==> src/rtl/if_fetch_if.sv <==
// if_fetch_if: instruction memory read bus and decode-side valid/ready bus of the fetch stage
interface if_fetch_if #(
  parameter int ADDR_W = 17,
  parameter int INSN_W = 32
);
  logic              imem_req;
  logic [ADDR_W-1:0] imem_addr;
  logic              imem_ack;
  logic [INSN_W-1:0] imem_rdata;
  logic              id_valid;
  logic [INSN_W-1:0] id_insn;
  logic [ADDR_W-1:0] id_pc;
  logic              id_ready;
  modport master (
    output imem_req, imem_addr, id_valid, id_insn, id_pc,
    input  imem_ack, imem_rdata, id_ready
  );
  modport slave (
    input  imem_req, imem_addr, id_valid, id_insn, id_pc,
    output imem_ack, imem_rdata, id_ready
  );
endinterface

==> src/rtl/if_fetch.sv <==
// if_fetch: fetch front end with req/ack imem reads, 2-entry FIFO to decode, flush; IF_FETCH_STALL_CNT_EN adds stall_cnt
module if_fetch #(
  parameter int ADDR_W = 17,
  parameter int INSN_W = 32
) (
  input  logic              clk,
  input  logic              rst,
  input  logic [ADDR_W-1:0] pc_i,
  output logic              pc_adv,
  input  logic              flush,
  if_fetch_if.master        bus
`ifdef IF_FETCH_STALL_CNT_EN
  , output logic [15:0]     stall_cnt
`endif
);
  typedef enum logic [1:0] {IDLE, RUN, DROP} state_t;
  state_t            state, state_nx;
  logic [1:0]        count;
  logic              rd_ptr, wr_ptr;
  logic [ADDR_W-1:0] drop_addr;
  logic [INSN_W-1:0] insn_q [2];
  logic [ADDR_W-1:0] pc_q [2];
  logic              fire, push, pop;
  assign bus.id_valid = count != 2'd0;
  assign bus.id_insn  = insn_q[rd_ptr];
  assign bus.id_pc    = pc_q[rd_ptr];
  // request generation, handshake qualification and next state
  always_comb begin
    bus.imem_req  = (state == RUN && count != 2'd2) || state == DROP;
    bus.imem_addr = state == DROP ? drop_addr : pc_i;
    fire          = bus.imem_req && bus.imem_ack;
    push          = state == RUN && fire && !flush;
    pop           = bus.id_valid && bus.id_ready && !flush;
    pc_adv        = push;
    state_nx      = state == IDLE ? RUN :
                    state == RUN  ? ((flush && bus.imem_req && !bus.imem_ack) ? DROP : RUN) :
                    (bus.imem_ack ? RUN : DROP);
  end
  // state, orphaned-request address and FIFO occupancy
  always_ff @(posedge clk) begin
    if (rst) begin
      state     <= IDLE;
      count     <= 2'd0;
      rd_ptr    <= 1'b0;
      wr_ptr    <= 1'b0;
      drop_addr <= '0;
    end else begin
      state <= state_nx;
      if (state == RUN && flush && bus.imem_req && !bus.imem_ack) drop_addr <= pc_i;
      if (flush) begin
        count  <= 2'd0;
        rd_ptr <= 1'b0;
        wr_ptr <= 1'b0;
      end else begin
        count <= count + {1'b0, push} - {1'b0, pop};
        if (push) wr_ptr <= ~wr_ptr;
        if (pop) rd_ptr <= ~rd_ptr;
      end
    end
  end
  // FIFO storage; contents are qualified by count so need no reset
  always_ff @(posedge clk) begin
    if (push) begin
      insn_q[wr_ptr] <= bus.imem_rdata;
      pc_q[wr_ptr]   <= pc_i;
    end
  end
`ifdef IF_FETCH_STALL_CNT_EN
  // saturating count of cycles where decode is ready but has nothing to take
  always_ff @(posedge clk) begin
    if (rst) stall_cnt <= '0;
    else if (state != IDLE && bus.id_ready && !bus.id_valid && stall_cnt != 16'hFFFF) stall_cnt <= stall_cnt + 16'd1;
  end
`endif
endmodule

==> src/flat_wrapper.sv <==
// flat-port wrapper written by rule: the top's interface ports become plain ports
module if_fetch_flat 
#(
  parameter int ADDR_W = 17,
  parameter int INSN_W = 32
)
  (clk, rst, pc_i, pc_adv, flush, bus_imem_req, bus_imem_addr, bus_id_valid, bus_id_insn, bus_id_pc, bus_imem_ack, bus_imem_rdata, bus_id_ready);
  if_fetch_if #(.ADDR_W(ADDR_W), .INSN_W(INSN_W)) bus_i ();
  input  logic clk;
  input  logic rst;
  input  logic [ADDR_W-1:0] pc_i;
  output logic pc_adv;
  input  logic flush;
  output wire logic [$bits(bus_i.imem_req)-1:0] bus_imem_req;
  output wire logic [$bits(bus_i.imem_addr)-1:0] bus_imem_addr;
  output wire logic [$bits(bus_i.id_valid)-1:0] bus_id_valid;
  output wire logic [$bits(bus_i.id_insn)-1:0] bus_id_insn;
  output wire logic [$bits(bus_i.id_pc)-1:0] bus_id_pc;
  input wire logic [$bits(bus_i.imem_ack)-1:0] bus_imem_ack;
  input wire logic [$bits(bus_i.imem_rdata)-1:0] bus_imem_rdata;
  input wire logic [$bits(bus_i.id_ready)-1:0] bus_id_ready;
  assign bus_imem_req = bus_i.imem_req;
  assign bus_imem_addr = bus_i.imem_addr;
  assign bus_id_valid = bus_i.id_valid;
  assign bus_id_insn = bus_i.id_insn;
  assign bus_id_pc = bus_i.id_pc;
  assign bus_i.imem_ack = bus_imem_ack;
  assign bus_i.imem_rdata = bus_imem_rdata;
  assign bus_i.id_ready = bus_id_ready;
  if_fetch #(.ADDR_W(ADDR_W), .INSN_W(INSN_W)) u_core (.clk(clk), .rst(rst), .pc_i(pc_i), .pc_adv(pc_adv), .flush(flush), .bus(bus_i));
endmodule
==> config.mk <==
export PLATFORM = asap7
export DESIGN_NAME = if_fetch_flat
export DESIGN_NICKNAME = d
export VERILOG_FILES = /design/src/rtl/if_fetch_if.sv /design/src/rtl/if_fetch.sv /design/src/flat_wrapper.sv
export SDC_FILE = /design/constraint.sdc
export NUM_CORES = 1
export LEC_CHECK = 0
export ABC_CLOCK_PERIOD_IN_PS = 330
export BUFFER_PORTS_ARGS = -buffer_cell BUFx3_ASAP7_75t_R
export CAP_MARGIN = 15
export CORE_MARGIN = 3
export CORE_UTILIZATION = 51
export CORNER = WC
export DETAILED_ROUTE_END_ITERATION = 10
export PLACE_DENSITY = 0.75
export SETUP_SLACK_MARGIN = 20.0
export SLEW_MARGIN = 20
export SYNTH_ARGS = -nofsm -noshare
export SYNTH_HDL_FRONTEND = slang
export SYNTH_SLANG_ARGS = --single-unit
==> constraint.sdc <==
# times in ps, capacitances in fF
create_clock -name clk -period 330 [get_ports clk]
set_input_delay 16.5 -clock clk [delete_from_list [all_inputs] [get_ports clk]]
set_output_delay 16.5 -clock clk [all_outputs]
set_load 5 [all_outputs]
=== After elaboration in Yosys (flattened, before gate mapping) ===
Memory sizes are Yosys's and may differ from the RTL's. A register that Yosys moved wholly into a read port is not among the register bits.
Index checks and enable logic that the tools add are counted.

* Latch bits: 0
* Memory bits (writable): 98
* Memories kept: 2
* Register bits: 23
* Memory bits (read-only): 0
* Output and inout bits: 69

* Bitwise gates (word level): 2
* $add $sub $neg: 2
* Shift-type cells: 0
* $lt $le $gt $ge: 0
* Multiplexer cells: 11
* $mul: 0
* Reduce and logical (&&, ||, !) cells: 18
* Eq/ne operators: 3
* Divide/modulo/power cells: 0

{| class="wikitable"
|+ Memories
! memory !! depth !! bits a word !! rd ports !! clocked after Yosys merged registers in !! write ports !! RTL line !! text
|-
| u_core.insn_q || 2 || 32 || 1 || 1 || 1 || if_fetch.sv:21 || <nowiki>logic [INSN_W-1:0] insn_q [2];</nowiki>
|-
| u_core.pc_q || 2 || 17 || 1 || 1 || 1 || if_fetch.sv:22 || <nowiki>logic [ADDR_W-1:0] pc_q [2];</nowiki>
|}

{| class="wikitable"
|+ Operators with widths
! operator !! count
|-
| $mux 17 || 1
|-
| $logic_and 1x1->1 || 11
|-
| $mux 1 || 7
|-
| $mux 2 || 3
|-
| $reduce_or 2->1 || 2
|-
| $add 2x1->2 || 1
|-
| $eq 2x1->1 const B || 1
|-
| $eq 2x2->1 const B || 1
|-
| $logic_not 1->1 || 2
|-
| $logic_not 2->1 || 1
|-
| $ne 2x2->1 const B || 1
|-
| $not 1->1 || 2
|-
| $reduce_bool 2->1 || 1
|-
| $sub 2x1->2 || 1
|-
| $logic_or 1x1->1 || 1
|}

=== Longest topological paths before layout ===
* Word-level depth: 8
* Depth in mapped cells: 7
* Mapped depth without buffers: 4

=== Least setup slack after synthesis ===
Ideal clock, no wire load.

* Path type: register to register
* Start point: reg u_core.count[0]
* End point: reg u_core.drop_addr[10]
* Arrival: 348.4 ps
* Data required time: 302.7 ps
* Stages on the path, launching flop included: 8
* Slack: -45.7 ps
* Path buffers: 3
* Cells stage by stage: DFFHQNx1 INVx2 OA211x2 BUFx6f NAND2x2 BUFx3 OA211x2 BUFx3

* Cells in the longest elaborated chain, start to end: 5

{| class="wikitable"
|+ Ends and longest elaborated chain
! element !! RTL line !! text
|-
| from (decl) || if_fetch.sv:18 || <nowiki>logic [1:0] count;</nowiki>
|-
| from (signal assigned) || if_fetch.sv:55 || <nowiki>count <= count + {1'b0, push} - {1'b0, pop};</nowiki>
|-
| $ne 2x2->1 || if_fetch.sv:29 || <nowiki>bus.imem_req = (state == RUN && count != 2'd2) || state == DROP;</nowiki>
|-
| $logic_and 1x1->1 || if_fetch.sv:29 ||
|-
| $logic_or 1x1->1 || if_fetch.sv:29 ||
|-
| $logic_and 1x1->1 (2 in series) || if_fetch.sv:49 || <nowiki>if (state == RUN && flush && bus.imem_req && !bus.imem_ack) drop_addr <= pc_i;</nowiki>
|-
| to (signal assigned) || if_fetch.sv:49 ||
|-
| to (decl) || if_fetch.sv:20 || <nowiki>logic [ADDR_W-1:0] drop_addr;</nowiki>
|}

No other way between the ends.
A chain may end at the register's enable or synchronous reset.

=== Worst setup path in the final report ===
* Start point: reg u_core.state[1]
* End point: out bus_imem_addr[4]

* Cells in the longest elaborated chain, start to end: 2

{| class="wikitable"
|+ Ends and longest elaborated chain
! element !! RTL line !! text
|-
| from (decl) || if_fetch.sv:17 || <nowiki>state_t state, state_nx;</nowiki>
|-
| from (signal assigned) || if_fetch.sv:48 || <nowiki>state <= state_nx;</nowiki>
|-
| $eq 2x2->1 || if_fetch.sv:30 || <nowiki>bus.imem_addr = state == DROP ? drop_addr : pc_i;</nowiki>
|-
| $mux 17 || if_fetch.sv:30 ||
|-
| to (decl) || flat_wrapper.sv:15 || <nowiki>output wire logic [$bits(bus_i.imem_addr)-1:0] bus_imem_addr;</nowiki>
|}

No other way between the ends.

==> out/metrics.yaml <==
setup_path:
  path_class: "reg2out"
  reg2reg_slack_ps: -95
  r2r-end: "u_core.drop_addr[2]"
  reg2regPathDepth: 8
  start_kind: "flip-flop"
  cp.arrival_ps: 425
  timing.rr.start: "u_core.state[1]"
  crit_required_ps: 314
  crit_start: "u_core.state[1]"
  path_max_fanout: 8
  critPathCaptureType: "output port"
synth:
  synthTopCellsByArea: "DFFHQNx1 41%, OA21x2 12%, AO21x1 6.9%"
  synth_top_area_share_pct: 41.1
  ys_warn_count: 1
  synth_seq_cells: 122
  seq_area_frac_synth_pct: 41.1
  ys_types: 27
  synth_nets: 775
  synthCells: 721
  postSynthAreaPerCell_sq_um: 0.120
  synth_top_area_cell: "DFFHQNx1"
  syn_area_sq_um: 86.5
sta:
  hold_viol_final: 0
  finalSetupViolCount: 189
  timing.final.ws_setup_ps: -112
  relSlewSlack_pct: 40.1
  worst_slew_pin_slew_ps: 192
  period_needed_ps: 442
  skew_ps: 8.17
  setup_tns_ps: -15990
  finalCritPeriodShare_pct: 134
  timing.fmax_ghz: 2.26
  slew_viol_final: 0
  rsz0062_at_grt: "true"
detailed_routing:
  wl_um: 2780
  drt-vias-per-instance: 7.08
  drtAntennaViolNets: 0
  dr.pass1.iters: 4
  drtIter0Drc: 181
  drc: 0
  dr_total_vias: 8091
  wire_per_inst_um: 2.43
die:
  dieHeight_um: 19.0
  core-area_sq_um: 164
  die_w_um: 19.0
  dieArea_sq_um: 362
  initial_core_util_pct: 52.6
  row_count: 47
  io_pins: 123
pwr:
  p_sw_share_pct: 28.7
  peakVddDrop_mv: 3.70
  p_seq_share_pct: 38.0
  p_per_area_nw_per_um2: 9680
  p_int_uw: 884
  p_leak_uw: 1.83
  clkPwrFrac_pct: 29.7
  combPwrFrac_pct: 32.3
  p_sw_uw: 356
grt:
  grt_first_pass_wirelength_um: 4080
  grt_usage_pct: 8.80
  grt-ovfl-total: 0
  grt_max_degree: 100
  grt_pass1_vias: 7639
finish:
  syn2layout_area_growth_pct: 48.4
  fillCellCount: 657
  ff_latch_area_sq_um: 35.6
  fin_util_pct: 78.0
  num-nets-final: 1089
  antenna_cells: 0
  layout-drive-gt1-share_pct: 54.0
  multi_input_area_sq_um: 40.7
clocking:
  clk_pin_slew_ps: 22
  cts_sinks: 122
  cts.path.max_buffers: 2
  cts_tree: "done"
  root_buffer: "BUFx4"
  clk_latency_ps: 123
  htree_levels: 4
  cts_buffers: 17
status:
  violations: "setup timing"
  status: "finished, violations left"
min_path:
  hold_class: "in2reg"
  min_path_cells: 4
  min_to: "u_core.drop_addr[6]"
  min-delay-start: "pc_i[6]"
placed_design:
  hpwl_um: 1540
  io_buffers: 122
  place_ws_ps: -28.0
  gp_congestion: 0.556
run:
  drv_cap: 0
-- routing by layer --
metal  vias up  share of wire, %  routed length, um  GRT usage, %
M7           -                 0                  0             0
M6           0                 0                  0             0
M5           0               3.9                107          2.77
M4          89                14                398          4.26
M3         679                49               1360          18.1
M2        4262                33                908          17.6
M1        3061                 -                  -             -
-- worst max-delay path, cell delays in order, from the launching register on --
cell and delay, ps:
DFFHQNx1 95, INVx2 23, BUFx6f 36, NAND2x2 36
BUFx6f 38, AO21x1 31, BUFx3 38
-- metrics by stage --
stage / total power [uW] / hold slack, ps / instance area, sq um / instances
3_3_place_gp: 789 / 41.9 / 96.9 / 888
2_1_floorplan: 708 / 7.82 / 87.4 / 721
4_1_cts: 1220 / 0.0308 / 125 / 1125
5_1_grt: 1270 / -0.569 / 128 / 1142
3_5_place_dp: 794 / 43.9 / 96.9 / 888
6_report: 1240 / 5.33 / 128 / 1142
-- cells in the final DEF (no fill, tap or decap), types with 18 or more instances in the layout --
| master | Yosys | layout |
|---|---|---|
| BUFx2 | 57 | 169 |
| INVx1 | 123 | 121 |
| DFFHQNx1 | 122 | 120 |
| BUFx3 | 18 | 103 |
| OA21x2 | 101 | 101 |
| BUFx6f | 4 | 67 |
| AO21x1 | 68 | 58 |
| OR4x1 | 50 | 50 |
| AND4x1 | 49 | 49 |
| NAND2x1 | 53 | 37 |
| BUFx12f | 0 | 24 |
| AND3x1 | 22 | 22 |
| NAND2x2 | 1 | 20 |
| BUFx10 | 0 | 20 |
| AOI21x1 | 19 | 19 |
| OA211x2 | 18 | 18 |
-- sequential cells by signal (all words and copies together) (netlist names), named ones only --
register,cells
u_core.insn_q,64
u_core.pc_q,34
u_core.drop_addr,17
u_core.count,2
u_core.state,2
u_core.rd_ptr,1
u_core.wr_ptr,1
-- how the worst max path moves through the flow --
stage | to | slack [ps] | cells after the start
final | bus_imem_addr[4] | -112 | 6
after global routing | bus_imem_addr[4] | -123 | 6
after CTS | bus_id_pc[16] | -97 | 4
after detailed placement | bus_imem_addr[7] | -28 | 5
after global placement | bus_imem_addr[6] | -22 | 5
after floorplan | u_core.drop_addr[10] | -36 | 7
-- cell type report --
cell class              count  area share, %
repair buffers            372           30.1
multi-input cells         398           31.7
well taps                  94           2.14
clock buffers              28           3.76
inverters                 124           4.26
flip-flops and latches    122           27.8
clock inverters             4          0.227
-- cell families after synthesis --
logic type	share of synthesized area, %
AND/OR/NAND/NOR	20.7
buffers and inverters	13.7
flip-flops	41.1
AO/OA/AOI/OAI	24.4
-- Yosys cell counts (all sizes together) --
| master | instances |
|---|---|
| INV | 124 |
| DFFHQN | 122 |
| OA21 | 101 |
| BUF | 80 |
| AO21 | 68 |
| NAND2 | 54 |
| OR4 | 50 |
| AND4 | 49 |
| AND3 | 23 |
| AOI21 | 19 |
| OA211 | 18 |
| AND2 | 3 |
| NOR2 | 2 |
| OR3 | 2 |
| AND5 | 1 |
| AO211 | 1 |
| AO221 | 1 |
| AOI211 | 1 |
| OR2 | 1 |
| OR5 | 1 |
-- power by group through the flow --
| stage | Sequential, uW | Clock (uW) | Combinational [uW] |
|---|---|---|---|
| 5_1_grt | 474 | 383 | 417 |
| 3_5_place_dp | 479 | 0 | 315 |
| 3_3_place_gp | 477 | 0 | 312 |
| 6_report | 471 | 369 | 402 |
| 2_1_floorplan | 475 | 0 | 233 |
| 4_1_cts | 470 | 369 | 382 |
-- what timing repair did --
action | 4_1_cts | 5_1_grt
cloned | 25 | 6
hold buffers | 150 | 7
endpoints found under the hold margin | 122 | 7
resized for setup | 188 | 64
setup buffers | 31 | 15
setup endpoints to repair | 188 | 191
pin swaps | 70 | 24
(Power assumes the default switching activity.)
